[config.mk]
export PLATFORM = asap7
export DESIGN_NAME = multicore_mem_arbiter
export DESIGN_NICKNAME = d
export VERILOG_FILES = /design/src/rtl/multicore_mem_arbiter_pkg.sv /design/src/rtl/multicore_mem_arbiter_pick.sv /design/src/rtl/multicore_mem_arbiter.sv
export SDC_FILE = /design/constraint.sdc
export NUM_CORES = 1
export LEC_CHECK = 0
export BUFFER_PORTS_ARGS = -buffer_cell BUFx2_ASAP7_75t_R
export CELL_PAD_IN_SITES_DETAIL_PLACEMENT = 0
export CELL_PAD_IN_SITES_GLOBAL_PLACEMENT = 1
export CORE_ASPECT_RATIO = 2
export CORE_MARGIN = 1
export CORE_UTILIZATION = 39
export CORNER = TC
export DETAILED_ROUTE_END_ITERATION = 16
export PLACE_DENSITY_LB_ADDON = 0.08
export SETUP_SLACK_MARGIN = 20.0
export SLEW_MARGIN = 10
export SYNTH_ARGS = -nofsm -noshare
export SYNTH_HDL_FRONTEND = slang
export SYNTH_SLANG_ARGS = --single-unit
[constraint.sdc]
# times in ps, capacitances in fF
create_clock -name MAIN_CLOCK -period 600 [get_ports MAIN_CLOCK]
set_clock_uncertainty 15 [all_clocks]
set_input_delay 30 -clock MAIN_CLOCK [delete_from_list [all_inputs] [get_ports MAIN_CLOCK]]
set_output_delay 30 -clock MAIN_CLOCK [all_outputs]
set_load 5 [all_outputs]
[src/rtl/multicore_mem_arbiter_pkg.sv]
// Shared types for the multicore memory arbiter.
// FSM encoding and the GRANT_ID width helper.
package multicore_mem_arbiter_pkg;

  typedef enum logic [1:0] {
    ST_IDLE,
    ST_ISSUE,
    ST_WAIT,
    ST_RESP
  } state_t;

  localparam int LAT_W = 2;

  function automatic int id_w(input int n);
    return (n < 2) ? 1 : $clog2(n);
  endfunction

endpackage

[src/rtl/multicore_mem_arbiter_pick.sv]
// Combinational round-robin picker: first eligible core
// searching upward from last_id+1, wrapping modulo N.
module rr_arbiter_pick
  import multicore_mem_arbiter_pkg::*;
#(
  parameter int N = 4
) (
  input  logic [N-1:0]        eligible,
  input  logic [id_w(N)-1:0]  last_id,
  output logic [N-1:0]        grant,
  output logic [id_w(N)-1:0]  grant_id
);

  localparam int IW = id_w(N);

  int   idx;
  logic found;

  always_comb begin
    grant    = '0;
    grant_id = last_id;
    found    = 1'b0;
    idx      = 0;
    for (int i = 1; i <= N; i++) begin
      idx = int'(last_id) + i;
      if (idx >= N) idx = idx - N;
      if (!found && eligible[idx]) begin
        found      = 1'b1;
        grant[idx] = 1'b1;
        grant_id   = IW'(idx);
      end
    end
  end

endmodule

[src/rtl/multicore_mem_arbiter.sv]
// Round-robin arbiter sharing one single-port data RAM
// among NUM_CORES cores, plus a sticky ALL_DONE barrier.
module multicore_mem_arbiter
  import multicore_mem_arbiter_pkg::*;
#(
  parameter int NUM_CORES  = 4,
  parameter int ADDR_W     = 16,
  parameter int DATA_W     = 16,
  parameter int RD_LATENCY = 1
) (
  input  logic                        MAIN_CLOCK,
  input  logic                        RESET,
  input  logic [NUM_CORES-1:0]        CORE_REQ,
  input  logic [NUM_CORES-1:0]        CORE_WE,
  input  logic [NUM_CORES*ADDR_W-1:0] CORE_ADDR,
  input  logic [NUM_CORES*DATA_W-1:0] CORE_WDATA,
  input  logic [NUM_CORES-1:0]        CORE_DONE,
  output logic [NUM_CORES-1:0]        CORE_ACK,
  output logic [DATA_W-1:0]           CORE_RDATA,
  output logic [ADDR_W-1:0]           RAM_ADDR,
  output logic                        RAM_WE,
  output logic [DATA_W-1:0]           RAM_WDATA,
  input  logic [DATA_W-1:0]           RAM_RDATA,
  output logic [id_w(NUM_CORES)-1:0]  GRANT_ID,
  output logic                        BUSY,
  output logic                        ALL_DONE
);

  localparam int ID_W = id_w(NUM_CORES);

  state_t               state_q, state_d;
  logic [LAT_W-1:0]     lat_q, lat_d;
  logic [NUM_CORES-1:0] mask_q, mask_d;
  logic [NUM_CORES-1:0] ack_d;
  logic [NUM_CORES-1:0] eligible;
  logic [NUM_CORES-1:0] pick_grant;
  logic [NUM_CORES-1:0] done_q;
  logic [ID_W-1:0]      pick_id, gid_d;
  logic [ADDR_W-1:0]    addr_d;
  logic [DATA_W-1:0]    wdata_d, rdata_d;
  logic                 we_d;

  // A just-acked core is masked for one IDLE cycle so a
  // lingering REQ does not replay the same transaction.
  assign eligible = CORE_REQ & ~mask_q;

  rr_arbiter_pick #(
    .N(NUM_CORES)
  ) u_pick (
    .eligible (eligible),
    .last_id  (GRANT_ID),
    .grant    (pick_grant),
    .grant_id (pick_id)
  );

  always_comb begin
    state_d = state_q;
    lat_d   = lat_q;
    mask_d  = '0;
    ack_d   = '0;
    gid_d   = GRANT_ID;
    addr_d  = RAM_ADDR;
    we_d    = RAM_WE;
    wdata_d = RAM_WDATA;
    rdata_d = CORE_RDATA;
    unique case (state_q)
      ST_IDLE: begin
        if (|eligible) begin
          state_d = ST_ISSUE;
          gid_d   = pick_id;
          we_d    = |(CORE_WE & pick_grant);
          addr_d  = CORE_ADDR[int'(pick_id)*ADDR_W +: ADDR_W];
          wdata_d = CORE_WDATA[int'(pick_id)*DATA_W +: DATA_W];
        end
      end
      ST_ISSUE: begin
        we_d = 1'b0;
        if (RAM_WE) begin
          state_d = ST_RESP;
        end else begin
          lat_d   = LAT_W'(RD_LATENCY - 1);
          state_d = ST_WAIT;
        end
      end
      ST_WAIT: begin
        if (lat_q == '0) begin
          rdata_d = RAM_RDATA;
          state_d = ST_RESP;
        end else begin
          lat_d = lat_q - 1'b1;
        end
      end
      ST_RESP: begin
        ack_d[GRANT_ID]  = 1'b1;
        mask_d[GRANT_ID] = 1'b1;
        state_d          = ST_IDLE;
      end
      default: state_d = ST_IDLE;
    endcase
  end

  always_ff @(posedge MAIN_CLOCK) begin
    if (RESET) begin
      state_q    <= ST_IDLE;
      lat_q      <= '0;
      mask_q     <= '0;
      CORE_ACK   <= '0;
      CORE_RDATA <= '0;
      RAM_ADDR   <= '0;
      RAM_WE     <= 1'b0;
      RAM_WDATA  <= '0;
      GRANT_ID   <= ID_W'(NUM_CORES - 1);
      BUSY       <= 1'b0;
      done_q     <= '0;
      ALL_DONE   <= 1'b0;
    end else begin
      state_q    <= state_d;
      lat_q      <= lat_d;
      mask_q     <= mask_d;
      CORE_ACK   <= ack_d;
      CORE_RDATA <= rdata_d;
      RAM_ADDR   <= addr_d;
      RAM_WE     <= we_d;
      RAM_WDATA  <= wdata_d;
      GRANT_ID   <= gid_d;
      BUSY       <= (state_d != ST_IDLE);
      done_q     <= done_q | CORE_DONE;
      ALL_DONE   <= &done_q;
    end
  end

endmodule

==> results of run 1 <==
cells in the final DEF (no fill, tap or decap), types with 2 or more instances in the layout:
cell type	netlist	final
BUFx2	36	292
OA21x2	7	7
OA211x2	36	36
AND3x1	45	45
INVx6	0	2
OAI21x1	2	2
BUFx3	4	5
AO221x1	14	14
OR3x1	16	16
AO21x1	41	41
AO32x1	15	15
NOR2x1	18	18
DFFHQNx1	65	65
INVx3	0	2
AO211x2	19	19
NAND3x1	2	2
OAI22x1	2	2
INVx5	0	2
AOI21x1	20	20
INVx1	67	67
AND2x2	42	42
NAND2x1	9	9
OR2x2	6	6
AO22x1	3	3
BUFx4	0	9
registers in the layout (all words and copies together), names as in the netlist:
register,cells
mask_q,4
lat_q,2
BUSY,1
state_q,2
CORE_RDATA,16
GRANT_ID,2
done_q,4
RAM_ADDR,16
ALL_DONE,1
RAM_WE,1
RAM_WDATA,16
layer usage:
layer	track usage	share of wire
M5	0.0691	0.10
M2	0.190	0.35
M4	0.0439	0.11
M6	0	0
M3	0.172	0.45
M7	0	0
per-stage QoR:
step | instance area (um^2) | util | hold WS, ps
floorplan | 59.2 | - | 25.7
global placement | 75.2 | 0.504 | 42.8
detailed placement | 75.2 | 0.504 | 43.0
CTS | 82.5 | 0.553 | 2.24
global route | 82.8 | 0.555 | 0.603
finish | 82.8 | 0.555 | 5.81
area by class of cell:
type / instances / area [um^2] / area share
clock buffer: 10 / 1.36 / 0.0164
clock inverter: 6 / 0.583 / 0.00704
inverter: 68 / 2.99 / 0.0361
multi-input combinational: 306 / 33.5 / 0.404
sequential: 65 / 19.0 / 0.229
tap: 128 / 3.73 / 0.0451
timing repair buffer: 297 / 21.7 / 0.262
repair_timing:
action / in CTS / in global routing
hold endpoints to repair: 54 / 4
hold buffers: 74 / 4
setup endpoints to repair: 0 / 0
cell families (layout without fill, tap and decap cells):
group,count (synthesis),count (layout),synth area share
AOI/OAI and AO/OA,162,162,0.344
buffers and inverters,113,381,0.115
and+or+nand+nor,144,144,0.221
DFF,65,65,0.320
worst max-delay path by stage:
stage	from	to	slack, ps	cells after the start
after floorplan	mask_q[2]	RAM_ADDR[14]	293	8
after global placement	GRANT_ID[0]	RAM_ADDR[11]	176	6
after detailed placement	GRANT_ID[0]	RAM_ADDR[12]	174	6
after CTS	GRANT_ID[0]	RAM_ADDR[10]	175	6
after global routing	GRANT_ID[0]	RAM_ADDR[12]	156	6
final	GRANT_ID[0]	RAM_ADDR[10]	174	6
worst max-delay path, cell delays in order (launching register included):
cell	delay, ps
DFFHQNx1	95
AND3x1	35
OR2x2	26
OAI21x1	75
OR2x2	85
AO211x2	44
OA211x2	26
synth_stat cells (3+ instances only):
cell type,number
AND2x2,42
OA211x2,36
NOR2x1,18
AND3x1,45
OR2x2,6
INVx1,67
NAND2x1,9
BUFx2,36
AO221x1,14
OR3x1,16
AO22x1,3
OA21x2,7
BUFx3,4
AO211x2,19
AOI21x1,20
BUFx6f,3
AO32x1,15
DFFHQNx1,65
AO21x1,41
where the power goes:
| part | total, uW | internal [uW] | switching, uW |
|---|---|---|---|
| Combinational | 257 | 122 | 135 |
| Sequential | 186 | 168 | 18.5 |
| Clock | 105 | 49.3 | 55.2 |
| Total | 548 | 339 | 209 |
==> results.cfg, run 1 <==
[place]
hpwl_mm = 1.15
numPortBuffers = 214
globalplace.congestion = 0.549
pre_cts_slack_ps = 174
dp.cells = 786

[global_route]
grt_first_pass_wirelength_mm = 2.53
grt_util_all_layers = 0.0958
grt_max_degree = 52
overflow = 0
grt_pass1_vias = 5421

[floorplan]
io_pins = 215
die_h_um = 19.4
dieArea_um2 = 208
rows = 64
start_util = 0.396
fp.dieW_um = 10.7
core_area_um2 = 149

[critical_path]
crit_arrival_ps = 462
r2r-start = GRANT_ID[0]
cp.required_ps = 637
reg2reg_depth = 6
crit_type = flip-flop to flip-flop
path_max_fanout = 27
end_kind = flip-flop
r2r-end = RAM_ADDR[10]
start_kind = flip-flop
reg2reg_slack_ps = 174

[power]
fin_total_pwr_uw = 548
p_leak_uw = 0.0682
peakVddDrop_uv = 1480
powerDensity_mw_per_mm2 = 6610

[synth]
synth-main-ff-cell = DFFHQNx1
yosysSeqAreaShare = 0.320
synthesis.area_um2 = 59.2
synth.distinct_cells = 34
yosysWarnings = 1
synth_async_sr_flop_share = 0
ys_ff_latch = 65
synth.area.top_cells = DFFHQNx1 32%, AO211x2 7.5%, OA211x2 7.1%
syn_area_per_cell_um2 = 0.122
syn-num-nets = 642
yosysTopAreaCell = DFFHQNx1
netlist.area_leader.share = 0.320
synthCells = 484

[hold_path]
hold_path.class = input pin to flip-flop
min_to = RAM_ADDR[1]
worstHoldPathCells = 3
min_from = CORE_ADDR[49]

[routing]
drt_first_pass_iters = 4
wl_m3_um = 721
m4_length_um = 175
wl_mm = 1.62
drt_iter0_markers = 133
vias = 5384
ant_nets = 0
via_per_inst = 6.12
wl_per_cell_um = 1.84
drc = 0
wl_m2_um = 560

[timing]
fin_ws_ps = 174
fin_setup_tns_ps = 0
setup_viol = 0
fmax_mhz = 2350
relSlewSlack = 0.361
rsz0062_at_grt = false
max_slew.worst_pin.slew_ps = 204
fin_crit_sh = 0.709
period_minus_slack_ps = 426
hold_viol_final = 0
slew_viol_final = 0

[finish]
n_fill_cell = 916
stdcell_count = 880
antenna_cells = 0
finalNetCount = 905
drive_above_1_share = 0.569
syn_to_final_growth_pct = 39.9

[cts]
insertion_delay_ps = 64
cts_max_path_buffers = 2
postCtsSetupBuffers = 0
cts_htree_levels = 3
cts_tree = done
cts_resized = 0
clkTransAtPathRegs_ps = 25
cts_root_buf = BUFx4
clock-sinks = 65
cts_buffers = 9

[flow_run]
maxCapViolCount = 0

[run_status]
status = complete, no violations
Power figures use the tool's default switching activity.
==> inputs of run 2 (changes only) <==
--- a/config.mk
+++ b/config.mk
@@ -10,7 +10,7 @@
 export CELL_PAD_IN_SITES_GLOBAL_PLACEMENT = 1
 export CORE_ASPECT_RATIO = 2
 export CORE_MARGIN = 1
-export CORE_UTILIZATION = 39
+export CORE_UTILIZATION = 33
 export CORNER = TC
 export DETAILED_ROUTE_END_ITERATION = 16
 export PLACE_DENSITY_LB_ADDON = 0.08
==> constraint.sdc (replaced) <==
# times in ps, capacitances in fF
create_clock -name MAIN_CLOCK -period 390 [get_ports MAIN_CLOCK]
set_clock_uncertainty 15 [all_clocks]
set_input_delay 19.5 -clock MAIN_CLOCK [delete_from_list [all_inputs] [get_ports MAIN_CLOCK]]
set_output_delay 19.5 -clock MAIN_CLOCK [all_outputs]
set_load 5 [all_outputs]
==> run 2 against run 1 <==
Effect of this change: total power increased by 60%; routed wire length increased by 9.0%; final area increased by 4.9%; worst setup slack got worse by 140 ps; maximum frequency increased by 19%; die area increased by 15%; register-to-register slack got worse by 140 ps; sequential share of layout area decreased by 1.1 points; sequential cell count unchanged; hold slack got worse by 4.6 ps; sequential power increased by 54%; critical path depth increased by 1; critical path type unchanged; largest cell class unchanged.
==> results.cfg, run 2 (synthesis results as in run 1) <==
[floorplan]
dieArea_um2 = 240
die_h_um = 20.9
fp.dieW_um = 11.5
rows = 69
core_area_um2 = 175
io_pins = 215
start_util = 0.338

[global_route]
overflow = 0
grt_first_pass_wirelength_mm = 2.74
grt_max_degree = 53
grt_pass1_vias = 5889
grt_util_all_layers = 0.0893

[timing]
setup_viol = 0
rsz0062_at_grt = false
fin_crit_sh = 0.917
slew_viol_final = 0
fin_setup_tns_ps = 0
hold_viol_final = 0
period_minus_slack_ps = 357
fmax_mhz = 2800
relSlewSlack = 0.578
max_slew.worst_pin.slew_ps = 135

[critical_path]
end_kind = flip-flop
cp.required_ps = 432
start_kind = flip-flop
path_max_fanout = 52
crit_type = flip-flop to flip-flop
crit_arrival_ps = 399

[power]
peakVddDrop_uv = 3490
p_leak_uw = 0.0729
powerDensity_mw_per_mm2 = 10100

[finish]
n_fill_cell = 997
final-seq-area_um2 = 19.0
top_regs = CORE_RDATA x16, RAM_ADDR x16, RAM_WDATA x16
drive_above_1_share = 0.592
final_common_cell = BUFx2
finalNetCount = 945
syn_to_final_growth_pct = 46.7
multi_input_area_um2 = 33.5
final_cell_mix = 323 x BUFx2, 67 x INVx1, 65 x DFFHQNx1, 45 x AND3x1, 42 x AND2x2
final_core_util = 0.496
antenna_cells = 0

[flow_run]
maxCapViolCount = 0

[routing]
via_per_inst = 5.99
ant_nets = 0
drc = 0
drt_iter0_markers = 95
wl_m2_um = 545
drt_first_pass_iters = 4
vias = 5574
m4_length_um = 147
wl_per_cell_um = 1.90
wl_mm = 1.76
wl_m3_um = 940

[cts]
cts_tree = done
cts_htree_levels = 3
clock-sinks = 65
cts_max_path_buffers = 2
insertion_delay_ps = 62
cts_root_buf = BUFx4
cts_buffers = 9
clkTransAtPathRegs_ps = 22

[place]
globalplace.congestion = 0.589
hpwl_mm = 1.42
numPortBuffers = 214

[hold_path]
hold_path.class = input pin to flip-flop

[run_status]
status = complete, no violations
[run 2: worst max-delay path, cell delays in order (launching register included)]
cell      delay (ps)
DFFHQNx1          77
NAND3x1           35
OA21x2            27
OA22x2            49
NAND2x2           15
BUFx10            32
OR3x1             45
AO32x1            32
[run 2: layer usage]
metal | GRT usage | vias up | share of wire
M7 | 0 | - | 0
M6 | 0 | 0 | 0
M5 | 0.0453 | 0 | 0.074
M4 | 0.0398 | 124 | 0.083
M3 | 0.202 | 316 | 0.53
M2 | 0.146 | 2831 | 0.31
M1 | - | 2303 | -
[run 2: cell type report]
type | count | area share
clock buffers | 14 | 0.0235
clock inverters | 2 | 0.00168
inverters | 68 | 0.0344
multi-input cells | 306 | 0.386
flip-flops and latches | 65 | 0.218
well taps | 138 | 0.0463
repair buffers | 337 | 0.289
[run 2: worst paths after layout]
kind / start / to / slack (ps) / depth (start not counted)
worst max-delay path: GRANT_ID[0] / RAM_WDATA[7] / 33 / 7
worst min-delay path: RESET / state_q[0] / 1 / 3
worst max register to register: GRANT_ID[0] / RAM_WDATA[7] / 33 / 7
worst min register to register: done_q[3] / ALL_DONE / 50 / 2
[run 2: metrics by stage]
stage               cell area (um^2)  hold slack [ps]  setup WS [ps]  cells  power (uW)
finish                          86.8             1.22           32.5    930         879
global route                    86.8           0.0750           25.4    930         910
CTS                             86.1           0.0429           20.3    920         884
detailed placement              76.6             32.5          -7.24    806         693
global placement                76.6             32.3          -3.79    806         690
floorplan                       59.2             15.2           83.3    484         605
[run 2: power breakdown]
group          internal, uW  switching (uW)
clock network           103            73.4
logic                   200             216
registers               258            27.7
total                   562             317
[run 2: repair_timing]
item	4_1_cts	5_1_grt
setup endpoints to repair	14	33
resized for setup	3	3
setup buffers	0	0
endpoints found under the hold margin	54	10
hold buffers	98	10
==> inputs of run 3 (changes only) <==
--- a/config.mk
+++ b/config.mk
@@ -10,7 +10,7 @@
 export CELL_PAD_IN_SITES_GLOBAL_PLACEMENT = 1
 export CORE_ASPECT_RATIO = 2
 export CORE_MARGIN = 1
-export CORE_UTILIZATION = 33
+export CORE_UTILIZATION = 36
 export CORNER = TC
 export DETAILED_ROUTE_END_ITERATION = 16
 export PLACE_DENSITY_LB_ADDON = 0.08
==> constraint.sdc (replaced) <==
# times in ps, capacitances in fF
create_clock -name MAIN_CLOCK -period 400 [get_ports MAIN_CLOCK]
set_clock_uncertainty 15 [all_clocks]
set_input_delay 20 -clock MAIN_CLOCK [delete_from_list [all_inputs] [get_ports MAIN_CLOCK]]
set_output_delay 20 -clock MAIN_CLOCK [all_outputs]
set_load 5 [all_outputs]
==> run 3 against run 2 <==
Effect of this change: worst setup slack gained 2.0 ps; hold slack gained 2.0 ps; first-iteration DRC count grew 1.1%; maximum frequency shrank 2.2%; count of clock-buffer cells in the layout grew 1; routed wire length shrank 1.2%; register-to-register slack gained 2 ps; sequential power shrank 2%; sequential cell count is the same; critical path depth grew 1; sequential share of layout area grew 0.30 points; critical path type unchanged.
==> results.cfg, run 3 (synthesis results as in run 1) <==
[finish]
fin_area_um2 = 85.7
final_core_util = 0.534
final_cell_mix = 322 x BUFx2, 67 x INVx1, 64 x DFFHQNx1, 45 x AND3x1, 42 x AND2x2
syn_to_final_growth_pct = 44.9
antenna_cells = 0
n_fill_cell = 966
final_common_cell = BUFx2
stdcell_count = 921
top_regs = CORE_RDATA x16, RAM_ADDR x16, RAM_WDATA x16
drive_above_1_share = 0.591
finalNetCount = 942

[power]
peakVddDrop_uv = 2680
p_leak_uw = 0.0715
powerDensity_mw_per_mm2 = 9620

[routing]
ant_nets = 0
wl_mm = 1.74
drt_first_pass_iters = 4
via_per_inst = 6.04
drt_iter0_markers = 96
wl_per_cell_um = 1.89
vias = 5562
drc = 0

[cts]
cts_tree = done
cts_max_path_buffers = 2
cts_root_buf = BUFx4
cts_buffers = 9
insertion_delay_ps = 63
clkTransAtPathRegs_ps = 23
clock-sinks = 65
postCtsSetupBuffers = 0
cts_htree_levels = 3

[place]
hpwl_mm = 1.36
dp.cells = 799
dpl-instance-area_um2 = 76.3
numPortBuffers = 214
globalplace.congestion = 0.561
pre_cts_slack_ps = 37.9

[timing]
setup_viol = 0
fmax_mhz = 2740
max_slew.worst_pin.slew_ps = 140
fin_crit_sh = 0.914
rsz0062_at_grt = false
fin_setup_tns_ps = 0
slew_viol_final = 0
period_minus_slack_ps = 365
hold_viol_final = 0
fin_ws_ps = 34.5
relSlewSlack = 0.561

[critical_path]
path_max_fanout = 41
crit_path_max_incr_delay_ps = 89
crit_type = flip-flop to flip-flop
end_kind = flip-flop
critPathSlowestCell = DFFHQNx2
crit_arrival_ps = 402
crit_chain = AND3x1, AO21x1, NAND2x1, BUFx4f, AND3x1, AO211x2, OA211x2, BUFx2
start_kind = flip-flop
critPathMostFrequentCell = AND3x1
cp.required_ps = 437

[flow_run]
maxCapViolCount = 0

[floorplan]
rows = 66
die_h_um = 20.1
start_util = 0.368
dieArea_um2 = 223
fp.dieW_um = 11.1
io_pins = 215
core_area_um2 = 161

[global_route]
grt_pass1_vias = 5891
grt_util_all_layers = 0.0963
grt_max_degree = 52
grt_first_pass_wirelength_mm = 2.74
overflow = 0

[run_status]
status = complete, no violations

[hold_path]
hold_path.class = input pin to flip-flop
run 3: cell types whose count changed in the layout (fill, tap and decap cells not counted), sizes merged:
| cell | change |
|---|---|
| BUF | -2 |
| INV | -1 |
run 3: worst max-delay path, delay by kind of cell, from the launching register on:
family	cells	cell delay, ps
flip-flops	1	89
AND/OR/NAND/NOR	3	94
buffers and inverters	2	64
AO/OA/AOI/OAI	3	74
run 3: routing by layer:
metal	wire, um	share of wire	track usage	vias to the layer above
M5	145	0.083	0.0574	0
M6	0	0	0	0
M3	915	0.52	0.216	334
M4	164	0.094	0.0401	112
M2	517	0.30	0.153	2819
M1	-	-	-	2297
M7	0	0	0	-
run 3: layout make-up:
class | instances | area (um^2) | area share
multi-input combinational | 306 | 33.5 | 0.391
timing repair buffer | 334 | 24.8 | 0.289
sequential | 65 | 19.0 | 0.221
tap | 132 | 3.85 | 0.0449
inverter | 68 | 2.99 | 0.0349
clock buffer | 15 | 1.62 | 0.0189
clock inverter | 1 | 0.0729 | 0.000850
run 3: final timing paths:
path / startpoint / endpoint / slack (ps) / cells past startpoint
setup / recovery: GRANT_ID[0] / RAM_ADDR[3] / 35 / 8
hold / removal: CORE_ADDR[24] / RAM_ADDR[8] / 3 / 4
setup reg to reg: GRANT_ID[0] / RAM_ADDR[3] / 35 / 8
hold reg to reg: done_q[3] / ALL_DONE / 48 / 2
run 3: repair_timing:
| item | CTS | global route |
|---|---|---|
| endpoints found under the setup margin | 0 | 9 |
| hold buffers | 99 | 7 |
| gates resized for setup | 0 | 4 |
| endpoints found under the hold margin | 52 | 7 |
run 3: through the flow:
step                hold slack, ps  total power [uW]
floorplan                     15.7               590
global placement              32.6               671
detailed placement            32.7               674
CTS                          0.488               831
global route                0.0172               857
finish                        3.27               825
run 3: report_power, final:
group / switching, uW / leakage, uW / internal [uW]
sequential: 27.0 / 0.0147 / 252
clock: 68.1 / 0.00200 / 70.1
combinational: 209 / 0.0548 / 198
total: 305 / 0.0715 / 520
